$ cat src/rtl/pipe_scroller_if.sv
// pipe_scroller_if
// Groups the game-control inputs and the obstacle/score outputs of the pipe
// scroller into one bundle. The master side (game logic or testbench) drives
// the controls and the random y source. The slave side (pipe_scroller)
// drives the pipe positions, score, speed, FSM state and the pass strobe.
//
// Signals
//   rand_y     : pseudo-random y source, sampled on respawn
//   start      : level, IDLE -> RUN
//   over       : level, game-over request, RUN -> FROZEN
//   restart    : pulse, FROZEN -> IDLE
//   pip_x/pip_y: pipe i coordinate in bits [i*COORD_W +: COORD_W]
//   score      : pipes passed (saturating)
//   speed      : pixels moved per movement tick
//   state      : 00 IDLE, 01 RUN, 10 FROZEN
//   pass_pulse : one-cycle strobe on every scoring tick
interface pipe_scroller_if #(
    parameter int NUM_PIPES = 3,
    parameter int COORD_W   = 12,
    parameter int SCORE_W   = 8
);
    logic [COORD_W-1:0]           rand_y;
    logic                         start;
    logic                         over;
    logic                         restart;
    logic [NUM_PIPES*COORD_W-1:0] pip_x;
    logic [NUM_PIPES*COORD_W-1:0] pip_y;
    logic [SCORE_W-1:0]           score;
    logic [3:0]                   speed;
    logic [1:0]                   state;
    logic                         pass_pulse;

    modport master (
        output rand_y, start, over, restart,
        input  pip_x, pip_y, score, speed, state, pass_pulse
    );

    modport slave (
        input  rand_y, start, over, restart,
        output pip_x, pip_y, score, speed, state, pass_pulse
    );
endinterface

$ cat src/rtl/pipe_scroller.sv
// pipe_scroller
// Moves NUM_PIPES obstacle channels leftwards by 'speed' pixels once every
// TICK_DIV clock cycles while the game runs. A pipe that would reach or pass
// x = 0 respawns at X_RESPAWN with a clamped random gap centre, scores a
// point, and every SPEED_STEP points the speed rises by one up to SPEED_MAX.
//
// Ports
//   clk   : clock, all state changes on its rising edge
//   rst_n : asynchronous active-low reset, restores the initial layout
//   bus   : pipe_scroller_if slave modport (controls in, positions out)
module pipe_scroller #(
    parameter int NUM_PIPES  = 3,
    parameter int COORD_W    = 12,
    parameter int SCORE_W    = 8,
    parameter int TICK_DIV   = 1000000,
    parameter int X_START    = 1200,
    parameter int SPACING    = 500,
    parameter int X_RESPAWN  = 1560,
    parameter int Y_INIT     = 300,
    parameter int Y_MIN      = 150,
    parameter int Y_MAX      = 580,
    parameter int Y_ADJ      = 150,
    parameter int SPEED_INIT = 1,
    parameter int SPEED_MAX  = 8,
    parameter int SPEED_STEP = 4
) (
    input  logic           clk,
    input  logic           rst_n,
    pipe_scroller_if.slave bus
);

    typedef enum logic [1:0] {
        ST_IDLE   = 2'b00,
        ST_RUN    = 2'b01,
        ST_FROZEN = 2'b10,
        ST_BAD    = 2'b11
    } state_t;

    localparam int                 CNT_W     = $clog2(TICK_DIV);
    localparam int                 SUM_W     = SCORE_W + 4;
    localparam logic [SCORE_W-1:0] SCORE_MAX = '1;

    state_t             st;
    logic [CNT_W-1:0]   tick_cnt;
    logic [COORD_W-1:0] x_q [NUM_PIPES];
    logic [COORD_W-1:0] y_q [NUM_PIPES];
    logic [SCORE_W-1:0] score_q;
    logic [3:0]         speed_q;
    logic               pass_q;

    logic                 tick;
    logic [NUM_PIPES-1:0] respawn;
    logic [3:0]           resp_cnt;
    logic [COORD_W-1:0]   y_new;
    logic [SUM_W-1:0]     score_sum;
    logic [SCORE_W-1:0]   score_next;
    logic                 speed_bump;
    logic [3:0]           speed_next;

    function automatic logic [COORD_W-1:0] init_x(input int i);
        return COORD_W'(X_START + i * SPACING);
    endfunction

    // Pull out-of-range random values back towards the playable band.
    function automatic logic [COORD_W-1:0] clamp_y(input logic [COORD_W-1:0] v);
        if (v < COORD_W'(Y_MIN)) begin
            return v + COORD_W'(Y_ADJ);
        end else if (v > COORD_W'(Y_MAX)) begin
            return v - COORD_W'(Y_ADJ);
        end else begin
            return v;
        end
    endfunction

    // Tick strobe fires on the last count of the divider while running.
    // A respawn is any pipe that could not move left by a full speed step
    // without reaching zero, which is what keeps x from underflowing.
    always_comb begin
        tick     = (st == ST_RUN) && (tick_cnt == CNT_W'(TICK_DIV - 1));
        respawn  = '0;
        resp_cnt = '0;
        for (int i = 0; i < NUM_PIPES; i++) begin
            respawn[i] = (x_q[i] <= COORD_W'(speed_q));
            if (respawn[i]) begin
                resp_cnt = resp_cnt + 4'd1;
            end
        end
        y_new = clamp_y(bus.rand_y);
    end

    // Score saturates at its maximum. Speed rises once whenever the score
    // enters a new SPEED_STEP bucket, except once the score is already
    // pinned at its maximum.
    always_comb begin
        score_sum  = SUM_W'(score_q) + SUM_W'(resp_cnt);
        score_next = (score_sum > SUM_W'(SCORE_MAX)) ? SCORE_MAX : score_sum[SCORE_W-1:0];
        speed_bump = (score_q != SCORE_MAX) &&
                     ((int'(score_next) / SPEED_STEP) != (int'(score_q) / SPEED_STEP));
        speed_next = (speed_bump && (speed_q < 4'(SPEED_MAX))) ? (speed_q + 4'd1) : speed_q;
    end

    // Game FSM with the pipe, score and speed registers. IDLE keeps the
    // initial layout loaded, so every entry to IDLE starts a fresh game.
    // In RUN an asserted 'over' takes priority over a coinciding tick.
    always_ff @(posedge clk or negedge rst_n) begin
        if (!rst_n) begin
            st       <= ST_IDLE;
            tick_cnt <= '0;
            score_q  <= '0;
            speed_q  <= 4'(SPEED_INIT);
            pass_q   <= 1'b0;
            for (int i = 0; i < NUM_PIPES; i++) begin
                x_q[i] <= init_x(i);
                y_q[i] <= COORD_W'(Y_INIT);
            end
        end else begin
            pass_q <= 1'b0;
            case (st)
                ST_IDLE: begin
                    tick_cnt <= '0;
                    score_q  <= '0;
                    speed_q  <= 4'(SPEED_INIT);
                    for (int i = 0; i < NUM_PIPES; i++) begin
                        x_q[i] <= init_x(i);
                        y_q[i] <= COORD_W'(Y_INIT);
                    end
                    if (bus.start && !bus.over) begin
                        st <= ST_RUN;
                    end
                end
                ST_RUN: begin
                    if (bus.over) begin
                        st <= ST_FROZEN;
                    end else if (tick) begin
                        tick_cnt <= '0;
                        for (int i = 0; i < NUM_PIPES; i++) begin
                            if (respawn[i]) begin
                                x_q[i] <= COORD_W'(X_RESPAWN);
                                y_q[i] <= y_new;
                            end else begin
                                x_q[i] <= x_q[i] - COORD_W'(speed_q);
                            end
                        end
                        if (resp_cnt != 4'd0) begin
                            score_q <= score_next;
                            speed_q <= speed_next;
                            pass_q  <= 1'b1;
                        end
                    end else begin
                        tick_cnt <= tick_cnt + 1'b1;
                    end
                end
                ST_FROZEN: begin
                    if (bus.restart) begin
                        st       <= ST_IDLE;
                        tick_cnt <= '0;
                        score_q  <= '0;
                        speed_q  <= 4'(SPEED_INIT);
                        for (int i = 0; i < NUM_PIPES; i++) begin
                            x_q[i] <= init_x(i);
                            y_q[i] <= COORD_W'(Y_INIT);
                        end
                    end
                end
                default: begin
                    st       <= ST_IDLE;
                    tick_cnt <= '0;
                    score_q  <= '0;
                    speed_q  <= 4'(SPEED_INIT);
                    for (int i = 0; i < NUM_PIPES; i++) begin
                        x_q[i] <= init_x(i);
                        y_q[i] <= COORD_W'(Y_INIT);
                    end
                end
            endcase
        end
    end

    // Flatten the registered pipe arrays onto the packed output buses.
    always_comb begin
        for (int i = 0; i < NUM_PIPES; i++) begin
            bus.pip_x[i*COORD_W +: COORD_W] = x_q[i];
            bus.pip_y[i*COORD_W +: COORD_W] = y_q[i];
        end
    end

    assign bus.score      = score_q;
    assign bus.speed      = speed_q;
    assign bus.state      = st;
    assign bus.pass_pulse = pass_q;

endmodule

$ cat src/flat_wrapper.sv
// flat-port wrapper written by rule: the top's interface ports become plain ports
module pipe_scroller_flat 
#(
    parameter int NUM_PIPES  = 3,
    parameter int COORD_W    = 12,
    parameter int SCORE_W    = 8,
    parameter int TICK_DIV   = 1000000,
    parameter int X_START    = 1200,
    parameter int SPACING    = 500,
    parameter int X_RESPAWN  = 1560,
    parameter int Y_INIT     = 300,
    parameter int Y_MIN      = 150,
    parameter int Y_MAX      = 580,
    parameter int Y_ADJ      = 150,
    parameter int SPEED_INIT = 1,
    parameter int SPEED_MAX  = 8,
    parameter int SPEED_STEP = 4
)
  (clk, rst_n, bus_rand_y, bus_start, bus_over, bus_restart, bus_pip_x, bus_pip_y, bus_score, bus_speed, bus_state, bus_pass_pulse);
  pipe_scroller_if #(.NUM_PIPES(NUM_PIPES), .COORD_W(COORD_W), .SCORE_W(SCORE_W)) bus_i ();
  input  logic clk;
  input  logic rst_n;
  input wire logic [$bits(bus_i.rand_y)-1:0] bus_rand_y;
  input wire logic [$bits(bus_i.start)-1:0] bus_start;
  input wire logic [$bits(bus_i.over)-1:0] bus_over;
  input wire logic [$bits(bus_i.restart)-1:0] bus_restart;
  output wire logic [$bits(bus_i.pip_x)-1:0] bus_pip_x;
  output wire logic [$bits(bus_i.pip_y)-1:0] bus_pip_y;
  output wire logic [$bits(bus_i.score)-1:0] bus_score;
  output wire logic [$bits(bus_i.speed)-1:0] bus_speed;
  output wire logic [$bits(bus_i.state)-1:0] bus_state;
  output wire logic [$bits(bus_i.pass_pulse)-1:0] bus_pass_pulse;
  assign bus_i.rand_y = bus_rand_y;
  assign bus_i.start = bus_start;
  assign bus_i.over = bus_over;
  assign bus_i.restart = bus_restart;
  assign bus_pip_x = bus_i.pip_x;
  assign bus_pip_y = bus_i.pip_y;
  assign bus_score = bus_i.score;
  assign bus_speed = bus_i.speed;
  assign bus_state = bus_i.state;
  assign bus_pass_pulse = bus_i.pass_pulse;
  pipe_scroller #(.NUM_PIPES(NUM_PIPES), .COORD_W(COORD_W), .SCORE_W(SCORE_W), .TICK_DIV(TICK_DIV), .X_START(X_START), .SPACING(SPACING), .X_RESPAWN(X_RESPAWN), .Y_INIT(Y_INIT), .Y_MIN(Y_MIN), .Y_MAX(Y_MAX), .Y_ADJ(Y_ADJ), .SPEED_INIT(SPEED_INIT), .SPEED_MAX(SPEED_MAX), .SPEED_STEP(SPEED_STEP)) u_core (.clk(clk), .rst_n(rst_n), .bus(bus_i));
endmodule
$ cat config.mk
export PLATFORM = asap7
export DESIGN_NAME = pipe_scroller_flat
export DESIGN_NICKNAME = d
export VERILOG_FILES = /design/src/rtl/pipe_scroller_if.sv /design/src/rtl/pipe_scroller.sv /design/src/flat_wrapper.sv
export SDC_FILE = /design/constraint.sdc
export NUM_CORES = 1
export LEC_CHECK = 0
export ABC_AREA = 1
export BUFFER_PORTS_ARGS = -buffer_cell BUFx4_ASAP7_75t_R
export CAP_MARGIN = 20
export CORE_ASPECT_RATIO = 1.2
export CORE_MARGIN = 2
export CORE_UTILIZATION = 50
export CORNER = BC
export CTS_CLUSTER_SIZE = 16
export DETAILED_ROUTE_END_ITERATION = 12
export PLACE_DENSITY_LB_ADDON = 0.15
export SLEW_MARGIN = 20
export SYNTH_ARGS = -nofsm -noshare
export SYNTH_HDL_FRONTEND = slang
export SYNTH_SLANG_ARGS = --single-unit
$ cat constraint.sdc
# times in ps, capacitances in fF
create_clock -name clk -period 400 [get_ports clk]
set_input_delay 40 -clock clk [delete_from_list [all_inputs] [get_ports clk]]
set_output_delay 40 -clock clk [all_outputs]
set_load 5 [all_outputs]
$ cat asap7_excerpts/config.mk
# Excerpt of asap7/config.mk
# A value set with ?= is a default, which the design's own settings replace.
export DONT_USE_CELLS          = *x1p*_ASAP7* *xp*_ASAP7*
export DONT_USE_CELLS          += SDF* ICG*
export IO_PLACER_H             ?= M4
export IO_PLACER_V             ?= M5
export MIN_ROUTING_LAYER       ?= M2
export MIN_CLK_ROUTING_LAYER   ?= M4
export MAX_ROUTING_LAYER       ?= M7
$ cat asap7_excerpts/tech.lef
# Excerpt of asap7/lef/asap7_tech_1x_201209.lef
LAYER M2
  TYPE ROUTING ;
  DIRECTION HORIZONTAL ;
  WIDTH 0.018 ;
  PITCH 0.045 0.036 ;
END M2
LAYER M3
  TYPE ROUTING ;
  DIRECTION VERTICAL ;
  PITCH 0.036 ;
  WIDTH 0.018 ;
END M3
LAYER M4
  TYPE ROUTING ;
  DIRECTION HORIZONTAL ;
  PITCH 0.048 ;
  WIDTH 0.024 ;
END M4
LAYER M5
  TYPE ROUTING ;
  DIRECTION VERTICAL ;
  PITCH 0.048 ;
  WIDTH 0.024 ;
END M5
LAYER M6
  TYPE ROUTING ;
  DIRECTION HORIZONTAL ;
  PITCH 0.064 ;
  WIDTH 0.032 ;
END M6
LAYER M7
  TYPE ROUTING ;
  DIRECTION VERTICAL ;
  PITCH 0.064 ;
  WIDTH 0.032 ;
  TYPE ROUTING ;
  DIRECTION VERTICAL ;
END M7
# Excerpt of asap7/lef/asap7sc7p5t_28_R_1x_220121a.lef
SITE asap7sc7p5t
  CLASS CORE ;
  SIZE 0.054 BY 0.270 ;
END asap7sc7p5t
$ cat asap7_excerpts/setRC.tcl
# Excerpt of asap7/setRC.tcl
# kohm/um and fF/um, for estimates until the routed wires are extracted.
set_layer_rc -layer M2 -resistance 4.62311E-02 -capacitance 1.84542E-01
set_layer_rc -layer M3 -resistance 3.63251E-02 -capacitance 1.53955E-01
set_layer_rc -layer M4 -resistance 2.03083E-02 -capacitance 1.89434E-01
set_layer_rc -layer M5 -resistance 1.93005E-02 -capacitance 1.71593E-01
set_layer_rc -layer M6 -resistance 1.18619E-02 -capacitance 1.76146E-01
set_layer_rc -layer M7 -resistance 1.25311E-02 -capacitance 1.47030E-01
set_wire_rc -signal -resistance 3.23151E-02 -capacitance 1.73323E-01
set_wire_rc -clock -resistance 5.13971E-02 -capacitance 1.44549E-01
$ cat asap7_excerpts/cells.lib
/* Parts of the Liberty data used for synthesis and timing (excerpt, values as in the source).
   Cells: for some kinds of gate, the type with the most total area after synthesis of the first
   run. Some cells of the worst setup path after layout of the first run are included. Some of that
   path's arcs have their delay table, with only the index points near the path's slews and loads.
   Of an arc's conditions, only those that set its delay on the path are kept. All files have the
   units and conditions of the first. Other cells, attributes and tables are omitted. */
/* asap7/lib/NLDM/asap7sc7p5t_AO_RVT_FF_nldm_211120.lib.gz */
library (asap7sc7p5t_AO_RVT_FF_nldm_211120) {
  delay_model : table_lookup;
  capacitive_load_unit (1,ff);
  leakage_power_unit : "1pW";
  time_unit : "1ps";
  voltage_unit : "1V";
  nom_temperature : 0;
  nom_voltage : 0.77;
  operating_conditions (PVT_0P77V_0C) {
    process : 1;
    temperature : 0;
    voltage : 0.77;
  }
  lu_table_template (delay_template_7x7_x1) {
    variable_1 : input_net_transition;
    variable_2 : total_output_net_capacitance;
  }
  cell (AOI21x1_ASAP7_75t_R) {
    area : 0.11664;
    leakage_power () {
      value : 80.7926;
    }
    pin (Y) {
      direction : output;
      function : "(!A1 * !B) + (!A2 * !B)";
      timing () {
        related_pin : "A2";
        timing_sense : negative_unate;
        timing_type : combinational;
        cell_fall (delay_template_7x7_x1) {
          index_1 ("5, 10");
          index_2 ("5.76, 11.52");
          values ( \
            "16.2292, 27.7124", \
            "17.2284, 28.7081" \
          );
        }
      }
    }
    pin (A1) {
      direction : input;
      capacitance : 1.23979;
      rise_capacitance : 1.22328;
      fall_capacitance : 1.23979;
    }
    pin (A2) {
      direction : input;
      capacitance : 1.08977;
      rise_capacitance : 1.08884;
      fall_capacitance : 1.08977;
    }
    pin (B) {
      direction : input;
      capacitance : 1.24162;
      rise_capacitance : 1.24162;
      fall_capacitance : 1.23913;
    }
  }
}
/* asap7/lib/NLDM/asap7sc7p5t_INVBUF_RVT_FF_nldm_220122.lib.gz */
library (asap7sc7p5t_INVBUF_RVT_FF_nldm_211120) {
  lu_table_template (delay_template_7x7_x1) {
    variable_1 : input_net_transition;
    variable_2 : total_output_net_capacitance;
  }
  cell (INVx1_ASAP7_75t_R) {
    area : 0.04374;
    leakage_power () {
      value : 32.6162;
    }
    pin (Y) {
      direction : output;
      function : "!A";
    }
    pin (A) {
      direction : input;
      capacitance : 0.683716;
      rise_capacitance : 0.683678;
      fall_capacitance : 0.683716;
    }
  }
  cell (INVx2_ASAP7_75t_R) {
    area : 0.05832;
    pin (Y) {
      direction : output;
      function : "!A";
      timing () {
        related_pin : "A";
        timing_sense : negative_unate;
        timing_type : combinational;
        cell_fall (delay_template_7x7_x1) {
          index_1 ("40, 80");
          index_2 ("1.44, 2.88");
          values ( \
            "8.81972, 12.6278", \
            "10.8972, 15.9492" \
          );
        }
      }
    }
    pin (A) {
      direction : input;
      capacitance : 1.32045;
      rise_capacitance : 1.31949;
      fall_capacitance : 1.32045;
    }
  }
}
/* asap7/lib/NLDM/asap7sc7p5t_OA_RVT_FF_nldm_211120.lib.gz */
library (asap7sc7p5t_OA_RVT_FF_nldm_211120) {
  lu_table_template (delay_template_7x7_x1) {
    variable_1 : input_net_transition;
    variable_2 : total_output_net_capacitance;
  }
  cell (OAI21x1_ASAP7_75t_R) {
    area : 0.11664;
    pin (Y) {
      direction : output;
      function : "(!A1 * !A2) + (!B)";
      timing () {
        related_pin : "B";
        timing_sense : negative_unate;
        timing_type : combinational;
        when : "(!A1 * A2)";
        cell_rise (delay_template_7x7_x1) {
          index_1 ("10, 20");
          index_2 ("0.72, 1.44, 2.88");
          values ( \
            "5.77036, 7.0775, 9.24196", \
            "7.50921, 9.28714, 12.1151" \
          );
        }
      }
    }
    pin (A1) {
      direction : input;
      capacitance : 1.23921;
      rise_capacitance : 1.23921;
      fall_capacitance : 1.22492;
    }
    pin (A2) {
      direction : input;
      capacitance : 1.07892;
      rise_capacitance : 1.07761;
      fall_capacitance : 1.07892;
    }
    pin (B) {
      direction : input;
      capacitance : 1.37889;
      rise_capacitance : 1.37827;
      fall_capacitance : 1.37889;
    }
  }
}
/* asap7/lib/NLDM/asap7sc7p5t_SIMPLE_RVT_FF_nldm_211120.lib.gz */
library (asap7sc7p5t_SIMPLE_RVT_FF_nldm_250407) {
  lu_table_template (delay_template_7x7) {
    variable_1 : input_net_transition;
    variable_2 : total_output_net_capacitance;
  }
  cell (NAND2x1_ASAP7_75t_R) {
    area : 0.08748;
    cell_leakage_power : 73.0228;
    leakage_power () {
      value : 73.0228;
    }
    pin (Y) {
      direction : output;
      function : "(!A) + (!B)";
      timing () {
        related_pin : "B";
        timing_sense : negative_unate;
        timing_type : combinational;
        cell_fall (delay_template_7x7) {
          index_1 ("40, 80, 160");
          index_2 ("1.44, 2.88");
          values ( \
            "12.2779, 17.3905", \
            "14.7092, 21.5665", \
            "16.9624, 26.0131" \
          );
        }
      }
    }
    pin (A) {
      direction : input;
      capacitance : 1.07898;
      rise_capacitance : 1.07898;
      fall_capacitance : 1.04531;
    }
    pin (B) {
      direction : input;
      capacitance : 1.08055;
      rise_capacitance : 1.07894;
      fall_capacitance : 1.08055;
    }
  }
  cell (NOR2x1_ASAP7_75t_R) {
    area : 0.08748;
    cell_leakage_power : 45.8729;
    leakage_power () {
      value : 45.8729;
    }
    pin (Y) {
      direction : output;
      function : "(!A * !B)";
    }
    pin (A) {
      direction : input;
      capacitance : 1.08944;
      rise_capacitance : 1.05275;
      fall_capacitance : 1.08944;
    }
    pin (B) {
      direction : input;
      capacitance : 1.10419;
      rise_capacitance : 1.10419;
      fall_capacitance : 1.10223;
    }
  }
  cell (NOR2x2_ASAP7_75t_R) {
    area : 0.1458;
    pin (Y) {
      direction : output;
      function : "(!A * !B)";
      timing () {
        related_pin : "A";
        timing_sense : negative_unate;
        timing_type : combinational;
        cell_rise (delay_template_7x7) {
          index_1 ("40, 80");
          index_2 ("1.44, 2.88");
          values ( \
            "11.6661, 14.6001", \
            "14.1402, 18.0453" \
          );
        }
      }
    }
    pin (A) {
      direction : input;
      capacitance : 2.10831;
      rise_capacitance : 2.03878;
      fall_capacitance : 2.10831;
    }
    pin (B) {
      direction : input;
      capacitance : 2.22658;
      rise_capacitance : 2.22658;
      fall_capacitance : 2.22236;
    }
  }
}
/* asap7/lib/NLDM/asap7sc7p5t_SEQ_RVT_FF_nldm_220123.lib */
library (asap7sc7p5t_SEQ_RVT_FF_nldm_220123) {
  cell (DFFASRHQNx1_ASAP7_75t_R) {
    area : 0.37908;
    leakage_power () {
      value : 190.671;
    }
    pin (QN) {
      direction : output;
      function : "IQN";
    }
    pin (CLK) {
      direction : input;
      capacitance : 0.503152;
      rise_capacitance : 0.503152;
      fall_capacitance : 0.502958;
    }
    pin (D) {
      direction : input;
      capacitance : 0.623429;
      rise_capacitance : 0.623429;
      fall_capacitance : 0.620511;
    }
    pin (RESETN) {
      direction : input;
      capacitance : 0.802909;
      rise_capacitance : 0.802909;
      fall_capacitance : 0.800303;
    }
    pin (SETN) {
      direction : input;
      capacitance : 1.16446;
      rise_capacitance : 1.16211;
      fall_capacitance : 1.16446;
    }
    ff (IQN,IQNN) {
      clear : "!SETN";
      clocked_on : "CLK";
      next_state : "!D";
      preset : "!RESETN";
    }
  }
}
Cells and area after synthesis of the first run, for the excerpt's cell types
Instances and area: DFFASRHQNx1 (number 107, area 40.562 µm²); NOR2x1 (number 87, area 7.611 µm²); AOI21x1 (number 52, area 6.065 µm²); INVx1 (number 138, area 6.036 µm²); NAND2x1 (number 63, area 5.511 µm²); OAI21x1 (number 38, area 4.432 µm²); NOR2x2 (number 7, area 1.021 µm²); INVx2 (number 6, area 0.350 µm²); other types (34) (number 265, area 30.778 µm²); all cells (number 763, area 102.366 µm²).

Slew, load and delay along the final worst setup path of the first run
Loads are pin plus wire capacitance. Wire resistance can move a delay away from a plain table lookup.

Path type: flip-flop to flip-flop. Launch clock arrival: 51.0 ps.

Arc by arc: DFFASRHQNx1 (arc CLK to QN, edges rise to rise, wire delay to the input 0.0 ps, input transition 24.9 ps, fanout 5, load 5.78 fF, arc delay 61.0 ps, arrival at the output 112.0 ps); INVx2 (arc A to Y, edges rise to fall, wire delay to the input 0.4 ps, input transition 44.8 ps, fanout 2, load 1.88 fF, arc delay 10.2 ps, arrival at the output 122.6 ps); NAND2x1 (arc B to Y, edges fall to rise, wire delay to the input 0.1 ps, input transition 13.6 ps, fanout 1, load 1.73 fF, arc delay 11.7 ps, arrival at the output 134.4 ps); FAx1 (arc CI to CON, edges rise to fall, wire delay to the input 0.2 ps, input transition 20.1 ps, fanout 2, load 4.05 fF, arc delay 29.2 ps, arrival at the output 163.8 ps); NOR2x2 (arc A to Y, edges fall to rise, wire delay to the input 0.3 ps, input transition 48.0 ps, fanout 1, load 2.26 fF, arc delay 13.9 ps, arrival at the output 178.0 ps); NOR2x2 (arc B to Y, edges rise to fall, wire delay to the input 0.2 ps, input transition 16.0 ps, fanout 4, load 4.21 fF, arc delay 11.9 ps, arrival at the output 190.1 ps); INVx2 (arc A to Y, edges fall to rise, wire delay to the input 1.0 ps, input transition 16.4 ps, fanout 2, load 1.86 fF, arc delay 8.3 ps, arrival at the output 199.4 ps); AOI21x1 (arc A2 to Y, edges rise to fall, wire delay to the input 0.1 ps, input transition 10.0 ps, fanout 6, load 7.53 fF, arc delay 20.5 ps, arrival at the output 220.0 ps); INVx1 (arc A to Y, edges fall to rise, wire delay to the input 0.7 ps, input transition 39.3 ps, fanout 5, load 5.59 fF, arc delay 29.6 ps, arrival at the output 250.3 ps); NOR2x1 (arc A to Y, edges rise to fall, wire delay to the input 0.4 ps, input transition 41.2 ps, fanout 1, load 1.19 fF, arc delay 15.9 ps, arrival at the output 266.6 ps); OAI21x1 (arc A2 to Y, edges fall to rise, wire delay to the input 0.1 ps, input transition 17.2 ps, fanout 2, load 2.07 fF, arc delay 13.8 ps, arrival at the output 280.5 ps); INVx1 (arc A to Y, edges rise to fall, wire delay to the input 0.2 ps, input transition 19.8 ps, fanout 1, load 1.73 fF, arc delay 10.9 ps, arrival at the output 291.7 ps); FAx1 (arc CI to CON, edges fall to rise, wire delay to the input 0.1 ps, input transition 13.6 ps, fanout 3, load 2.57 fF, arc delay 25.8 ps, arrival at the output 317.6 ps); INVx1 (arc A to Y, edges rise to fall, wire delay to the input 0.1 ps, input transition 44.3 ps, fanout 3, load 2.62 fF, arc delay 18.1 ps, arrival at the output 335.8 ps); OA21x2 (arc B to Y, edges fall to fall, wire delay to the input 0.1 ps, input transition 23.2 ps, fanout 2, load 2.04 fF, arc delay 18.8 ps, arrival at the output 354.8 ps); AO21x1 (arc A1 to Y, edges fall to fall, wire delay to the input 0.3 ps, input transition 9.9 ps, fanout 1, load 2.12 fF, arc delay 19.6 ps, arrival at the output 374.6 ps); NAND2x2 (arc A to Y, edges fall to rise, wire delay to the input 0.2 ps, input transition 14.5 ps, fanout 7, load 8.82 fF, arc delay 20.6 ps, arrival at the output 395.4 ps); NAND2x1 (arc B to Y, edges rise to fall, wire delay to the input 1.0 ps, input transition 49.2 ps, fanout 1, load 1.50 fF, arc delay 13.0 ps, arrival at the output 409.5 ps); OAI21x1 (arc B to Y, edges fall to rise, wire delay to the input 0.1 ps, input transition 17.8 ps, fanout 1, load 0.66 fF, arc delay 7.0 ps, arrival at the output 416.6 ps).

Data arrival time: 416.6 ps. Data required time: 436.8 ps. Path slack: 20.2 ps.

==> summary.md, run 1 <==
| Metric | Value |
|---|---|
| Distinct cell type count after synthesis | `42` |
| Routed wl M4 | `between 200 and 250 um` |
| Hold Path Class | `input pin to asynchronous set/reset pin` |
| Antenna cells | `0` |
| Setup TNS | `0 ps` |
| Yosys warns | `1` |
| Final setup margin | `about 20 ps` |
| DRC viols | `0` |
| Fmax | `roughly 2600 MHz` |
| X dimension of the die | `around 17 um` |
| Period utilization | `a little over nine tenths` |
| Rows | `57` |
| Status | `finished clean` |
| Lkg Pwr | `about 65 nW` |
| Worst setup SP type | `flip-flop` |
| Total GRT Usage | `around 8.1%` |
| WL final | `about 2200 um` |
| Cell count after placement | `approximately 1100` |
| Share of cells above drive strength 1 | `roughly a quarter` |
| Max H-tree Level | `3` |
| CP Data Arrival Time | `between 400 and 500 ps` |
| Clock-pin slew on the worst setup and hold paths | `about 25 ps` |
| Critical R2R Capture | `u_core.bus.speed[1]$_DFFE_PN0P_` |
| Worst endpoint required time | `about 440 ps` |
| Synth area leader | `DFFASRHQNx1` |
| First-pass GRT wire length | `approximately 3500 um` |
| DRT iter0 DRCs | `approximately 160` |
| Sequential fraction of the synthesis area | `roughly 40%` |
| Largest stage delay on the critical path | `between 60 and 70 ps` |
| Share of the synthesized area in the top cell type | `39.6%` |
| Clk Latency, worst-skew pair | `approximately 52 ps` |
| Slew headroom | `around two fifths` |
| Syn Std Cell Area | `around 100 sq um` |
| Top Ports | `about 100` |
| Post-Synthesis Cells | `around 760` |
| Final Hold Viols | `0` |
| Clock buffer count from CTS | `9` |
| WL M2 | `approximately 800 um` |
| Peak supply drop | `just under 3 mV` |
| Vias | `about 7200` |
| Die area | `336 sq um` |
| Max Cap Viol | `0` |
| Largest net degree at the start of global routing | `between 60 and 70` |
| Pre-CTS WS | `approximately 26 ps` |
| Final min period | `380 ps` |
| Die height | `19.7 um` |
| Hpwl dp | `1730 um` |
| Endpoint class of the critical path | `flip-flop` |
| CTS tree | `built` |
| Vias in the first global route | `between 6000 and 7000` |
| Grt total ovfl | `0` |
| Yosys reg bits | `107` |
| Root buffer cell | `BUFx4` |
| Post-DR vias/cell | `6.55` |
| Nets | `around 1000` |
| Layout area overhead | `18.7%` |
| Main area contributors after synthesis | `DFFASRHQNx1 (40%), NOR2x1 (7.4%), AOI21x1 (5.9%)` |
| Worst reg-to-reg path cell count | `18` |
| M3 wire len | `between 1000 and 1500 um` |
| Port Buffers | `between 100 and 150` |
| Clk_skew | `4.71 ps` |
| CP Max Fanout | `7` |
| Worst Tran Pin Value | `193 ps` |
| Critical path's most frequent cell | `INVx1` |
| Final setup violating endpoints | `0` |
| GP Congestion | `just under 0.6` |
| First-pass iteration count of the detailed router | `4` |
| Worst r2r src | `u_core.bus.speed[0]$_DFFE_PN1P_` |
| Core ar. | `199 sq um` |
| Avg Inst Size Synth | `around 0.13 sq um` |
| Drt wl/cell | `about 2 um` |
| Max clock buf depth | `2` |
| Final ANT Viol Nets | `0` |
| Unrepaired setup endpoints after global routing | `false` |
| Fin. max-slew vios | `0` |
| Flop2flop setup slack | `about 20 ps` |
| Crit path cell chain | `INVx2, NAND2x1, FAx1, NOR2x2, NOR2x2, INVx2, AOI21x1, INVx1, NOR2x1, OAI21x1, INVx1, FAx1, INVx1, OA21x2, AO21x1, NAND2x2, NAND2x1, OAI21x1` |
| Initial Util | `between 50% and 60%` |
| Overall Power | `0.00134 W` |
| Power Density | `11000 nW/um^2` |
| Slowest-stage cell, CP | `DFFASRHQNx1` |
| CP Class | `flip-flop to flip-flop` |
| Clock sink count | `between 100 and 150` |
| Final Instance Count excl. Fillers | `~1100` |
==> Yosys cell counts, drive strengths merged <==
cell	number
MAJ	1
AO221	3
INV	150
AND4	9
AOI211	4
OR4	4
AO32	4
OAI21	38
NOR2	94
OA211	5
NOR3	1
OR3	2
AO21	44
AOI21	52
OAI22	11
FA	7
TIEHI	1
OA21	15
AND3	29
AOI22	1
NAND2	70
OR2	4
AO22	12
NAND3	9
AND2	31
XOR2	26
DFFASRHQN	107
BUF	21
XNOR2	8
==> cells in the final DEF, fill, tap and decap left out, types with 15 or more instances in the layout <==
cell type / n
OA21x2: 15
DFFASRHQNx1: 107
AND3x1: 29
INVx1: 138
XOR2x2: 26
AO21x1: 44
NAND2x1: 63
BUFx4: 112
NOR2x1: 87
TIEHIx1: 107
AOI21x1: 52
AND2x2: 31
OAI21x1: 38
==> cell families after synthesis <==
kind of cell             count (synthesis)  share of synthesized area (%)
AO/OA/AOI/OAI                          189                           20.9
XOR/XNOR                                34                           5.38
adder cells (fa/ha/maj)                  8                           1.52
buffers and inverters                  171                           9.19
flip-flops                             107                           39.6
other                                    1                         0.0427
AND/OR/NAND/NOR                        253                           23.3
==> flip-flops by register name, summed over array words and instances, names as in the netlist <==
| signal | cells |
|---|---|
| u_core.bus.pip_x | 36 |
| u_core.bus.pip_y | 36 |
| u_core.tick_cnt | 20 |
| u_core.bus.score | 8 |
| u_core.bus.speed | 4 |
| u_core.bus.state | 2 |
| u_core.bus.pass_pulse | 1 |
==> worst max-delay path by stage <==
stage                                    start                              end  slack (ps)  cells after the start
2_1_floorplan  u_core.bus.speed[1]$_DFFE_PN0P_  u_core.bus.speed[1]$_DFFE_PN0P_          15                     17
3_3_place_gp   u_core.bus.speed[0]$_DFFE_PN1P_  u_core.bus.score[4]$_DFFE_PN0P_          29                     17
3_5_place_dp   u_core.bus.speed[0]$_DFFE_PN1P_  u_core.bus.score[4]$_DFFE_PN0P_          26                     17
4_1_cts        u_core.bus.speed[0]$_DFFE_PN1P_  u_core.bus.speed[1]$_DFFE_PN0P_          20                     18
5_1_grt        u_core.bus.speed[0]$_DFFE_PN1P_  u_core.bus.speed[1]$_DFFE_PN0P_           4                     18
6_report       u_core.bus.speed[0]$_DFFE_PN1P_  u_core.bus.speed[1]$_DFFE_PN0P_          20                     18
==> area by class of cell <==
class / count / area [sq um]
clock inverter: 5 / 0.744
tap: 114 / 3.32
fill: 1146 / 77.9
multi-input combinational: 484 / 52.4
inverter: 150 / 7.04
tie: 107 / 4.68
sequential: 107 / 40.6
timing repair buffer: 115 / 11.6
clock buffer: 11 / 1.22
==> power breakdown <==
group | internal (W) | switching [W] | leakage (nW)
clock network | 0.0000856 | 0.000147 | 1.38
logic | 0.000273 | 0.000408 | 52.2
registers | 0.000373 | 0.0000494 | 11.8
total | 0.000731 | 0.000605 | 65.4
==> per-stage QoR <==
step / hold WS [ps] / cell area (sq um) / utilization, %
after floorplan: 14.2 / 107 / -
after global placement: 38.0 / 119 / 59.9
after detailed placement: 38.6 / 119 / 59.9
after CTS: 4.54 / 121 / 60.9
after global routing: 5.91 / 122 / 60.9
final: 8.45 / 122 / 60.9
==> worst max-delay path: cells and delay by family, from the launching register on <==
| kind | cells | cell delay, ps |
|---|---|---|
| AO/OA/AOI/OAI | 5 | 80 |
| adder cells (fa/ha/maj) | 2 | 55 |
| buffers and inverters | 5 | 77 |
| flip-flops | 1 | 61 |
| AND/OR/NAND/NOR | 6 | 87 |
==> what timing repair did <==
| item | in CTS | in global routing |
|---|---|---|
| setup buffers | 0 | 0 |
| resized for setup | 0 | 0 |
| setup endpoints to repair | 0 | 0 |
| hold buffers | 0 | 1 |
| hold endpoints to repair | 0 | 1 |
==> layer usage <==
| metal | up-vias | part of all wire (%) | global-route usage (%) |
|---|---|---|---|
| M1 | 2718 | - | - |
| M2 | 4009 | 36 | 17.4 |
| M3 | 356 | 51 | 17.2 |
| M4 | 72 | 10 | 3.11 |
| M5 | 0 | 2.6 | 1.63 |
| M6 | 0 | 0 | 0 |
| M7 | - | 0 | 0 |
No activity file was read; power rests on OpenSTA's default activity.
==> inputs of run 2 (changes only) <==
CORE_UTILIZATION = 58   (was 50)
==> summary.md, run 2 (synthesis gave the netlist of run 1 again) <==
| Metric | Value |
|---|---|
| Clock buffer count from CTS | `9 (unchanged)` |
| Clk_skew | `4.45 ps (was 4.71 ps)` |
| Final min period | `385 ps (was 380 ps)` |
| Final setup violating endpoints | `0 (unchanged)` |
| Rows | `53 (was 57)` |
| Worst r2r src | `u_core.bus.speed[3]$_DFFE_PN0P_ (was u_core.bus.speed[0]$_DFFE_PN1P_)` |
| CTS tree | `built (unchanged)` |
| Initial Util | `59.4% (was 51.3%)` |
| First-pass GRT wire length | `3380 um (was 3500 um)` |
| Unrepaired setup endpoints after global routing | `false (unchanged)` |
| Slew headroom | `30.7% (was 39.6%)` |
| Hold Path Class | `input pin to flip-flop (was input pin to asynchronous set/reset pin)` |
| Largest net degree at the start of global routing | `93 (was 69)` |
| Max clock buf depth | `2 (unchanged)` |
| Filler cells | `952 (was 1146)` |
| Worst setup SP type | `flip-flop (unchanged)` |
| Routed wl M4 | `232 um (was 223 um)` |
| Cell count after placement | `1066 (was 1076)` |
| Core ar. | `172 sq um (was 199 sq um)` |
| Die area | `299 sq um (was 336 sq um)` |
| Hpwl dp | `1660 um (was 1730 um)` |
| Max Cap Viol | `0 (unchanged)` |
| Worst hold stages | `2` |
| Final Instance Count excl. Fillers | `1085 (was 1093)` |
| Drt wl/cell | `1.94 um (was 2.00 um)` |
| Nets | `998 (unchanged)` |
| HP Start | `bus_start` |
| WL M2 | `733 um (was 778 um)` |
| Setup TNS | `0 ps (unchanged)` |
| Fin. max-slew vios | `0 (unchanged)` |
| Hold Path Sink | `u_core.bus.state[0]$_DFFE_PN0P_` |
| Fin area | `121 sq um (was 122 sq um)` |
| Worst Tran Pin Value | `222 ps (was 193 ps)` |
| Power Density | `11000 nW/um^2 (about the same)` |
| Period utilization | `96.1% (was 95.0%)` |
| Fmax | `2600 MHz (was 2630 MHz)` |
| Total GRT Usage | `8.62% (was 8.10%)` |
| Post-DR vias/cell | `6.62 (was 6.55)` |
| Status | `finished clean (unchanged)` |
| Clock-pin slew on the worst setup and hold paths | `24 ps (was 25 ps)` |
| Vias | `7179 (was 7155)` |
| Pre-CTS WS | `12.2 ps (was 25.7 ps)` |
| Layout area overhead | `18.6% (was 18.7%)` |
| Grt total ovfl | `0 (unchanged)` |
| M3 wire len | `1090 um (was 1120 um)` |
| CP Max Fanout | `9 (was 7)` |
| Port Buffers | `103 (unchanged)` |
| Flop2flop setup slack | `15 ps (was 20 ps)` |
| Overall Power | `0.00134 W (about the same)` |
| Cell Area, Placed | `119 sq um (about the same)` |
| Root buffer cell | `BUFx4 (unchanged)` |
| Worst reg-to-reg path cell count | `17 (was 18)` |
| Lkg Pwr | `65.5 nW (was 65.4 nW)` |
| CP Class | `flip-flop to flip-flop (unchanged)` |
| Commonest non-fill, non-tap cells in the layout | `INVx1 (138), BUFx4 (112), DFFASRHQNx1 (107), TIEHIx1 (107), NOR2x1 (87) (unchanged)` |
| Clk Latency, worst-skew pair | `51 ps (was 52 ps)` |
| WL final | `2110 um (was 2180 um)` |
| Endpoint class of the critical path | `flip-flop (unchanged)` |
| Commonest non-fill, non-tap cell in the layout | `INVx1 (unchanged)` |
| Max H-tree Level | `3 (unchanged)` |
| Vias in the first global route | `6645 (was 6685)` |
| Top Ports | `104 (unchanged)` |
| Die height | `18.6 um (was 19.7 um)` |
| DRT iter0 DRCs | `101 (was 161)` |
| Antenna cells | `0 (unchanged)` |
| Critical R2R Capture | `u_core.bus.speed[1]$_DFFE_PN0P_ (unchanged)` |
| Final setup margin | `15.5 ps (was 20.2 ps)` |
| Post-CTS Resized | `0 (unchanged)` |
| GP Congestion | `0.569 (was 0.583)` |
| Final Hold Viols | `0 (unchanged)` |
| X dimension of the die | `16.1 um (was 17.1 um)` |
| Clock sink count | `107 (unchanged)` |
| First-pass iteration count of the detailed router | `4 (unchanged)` |
| Worst endpoint required time | `438 ps (was 437 ps)` |
| DRC viols | `0 (unchanged)` |
| Peak supply drop | `3.30 mV (was 2.96 mV)` |
| Share of cells above drive strength 1 | `24.8% (unchanged)` |
| Final ANT Viol Nets | `0 (unchanged)` |
| CP Data Arrival Time | `423 ps (was 417 ps)` |
[run 2: cell types whose count changed in the layout (fill, tap and decap cells not counted), sizes merged]
cell / before / now
BUF: 126 / 125
INV: 154 / 155
[run 2: worst max path at each step]
stage                                               start                              end  slack (ps)  cells past startpoint
after floorplan           u_core.bus.speed[1]$_DFFE_PN0P_  u_core.bus.speed[1]$_DFFE_PN0P_          15                     17
after global placement    u_core.bus.speed[0]$_DFFE_PN1P_  u_core.bus.score[4]$_DFFE_PN0P_          16                     17
after detailed placement  u_core.bus.speed[0]$_DFFE_PN1P_  u_core.bus.score[4]$_DFFE_PN0P_          12                     17
after CTS                 u_core.bus.speed[0]$_DFFE_PN1P_  u_core.bus.score[4]$_DFFE_PN0P_           8                     17
after global routing      u_core.bus.speed[3]$_DFFE_PN0P_  u_core.bus.speed[0]$_DFFE_PN1P_           3                     17
final                     u_core.bus.speed[3]$_DFFE_PN0P_  u_core.bus.speed[1]$_DFFE_PN0P_          15                     17
[run 2: cell type report]
class                      instances  area [sq um]  share of cell area [%]
tie                              107          4.68                    3.86
sequential                       107          40.6                    33.4
timing repair buffer             115          11.7                    9.67
tap                              106          3.09                    2.55
multi-input combinational        484          52.4                    43.1
clock inverter                     6         0.758                   0.625
inverter                         150          7.04                    5.80
clock buffer                      10          1.15                   0.949
[run 2: per-stage QoR]
stage / utilization, % / hold WS [ps]
6_report: 70.4 / 11.3
5_1_grt: 70.4 / 8.32
4_1_cts: 70.3 / 9.57
3_5_place_dp: 69.1 / 38.3
3_3_place_gp: 69.1 / 38.1
2_1_floorplan: - / 14.2
[run 2: worst max-delay path, stage by stage, from the launching register on]
cell,delay (ps)
DFFASRHQNx1,77
XNOR2x1,31
NAND2x2,11
NOR2x2,10
NOR2x2,12
INVx2,8
AOI21x1,21
INVx1,31
NOR2x1,16
OAI21x1,14
INVx1,11
FAx1,26
INVx1,19
OA21x2,19
AO21x1,20
NAND2x2,21
NAND2x1,13
OAI21x1,7
[run 2: what timing repair did]
item                                    4_1_cts  5_1_grt
setup buffers                                 0        3
hold buffers                                  0        0
endpoints found under the setup margin        0        4
endpoints found under the hold margin         0        0
[run 2: layer usage]
metal / vias to the layer above / global-route usage (%) / share of wire [%]
M7: - / 0 / 0
M6: 0 / 0 / 0
M5: 0 / 1.98 / 2.7
M4: 72 / 3.03 / 11
M3: 417 / 18.3 / 51
M2: 3970 / 18.5 / 35
M1: 2720 / - / -
[run 2: power breakdown]
part / switching (W) / internal (W)
registers: 0.0000476 / 0.000373
logic: 0.000409 / 0.000279
clock network: 0.000146 / 0.0000819
total: 0.000603 / 0.000733
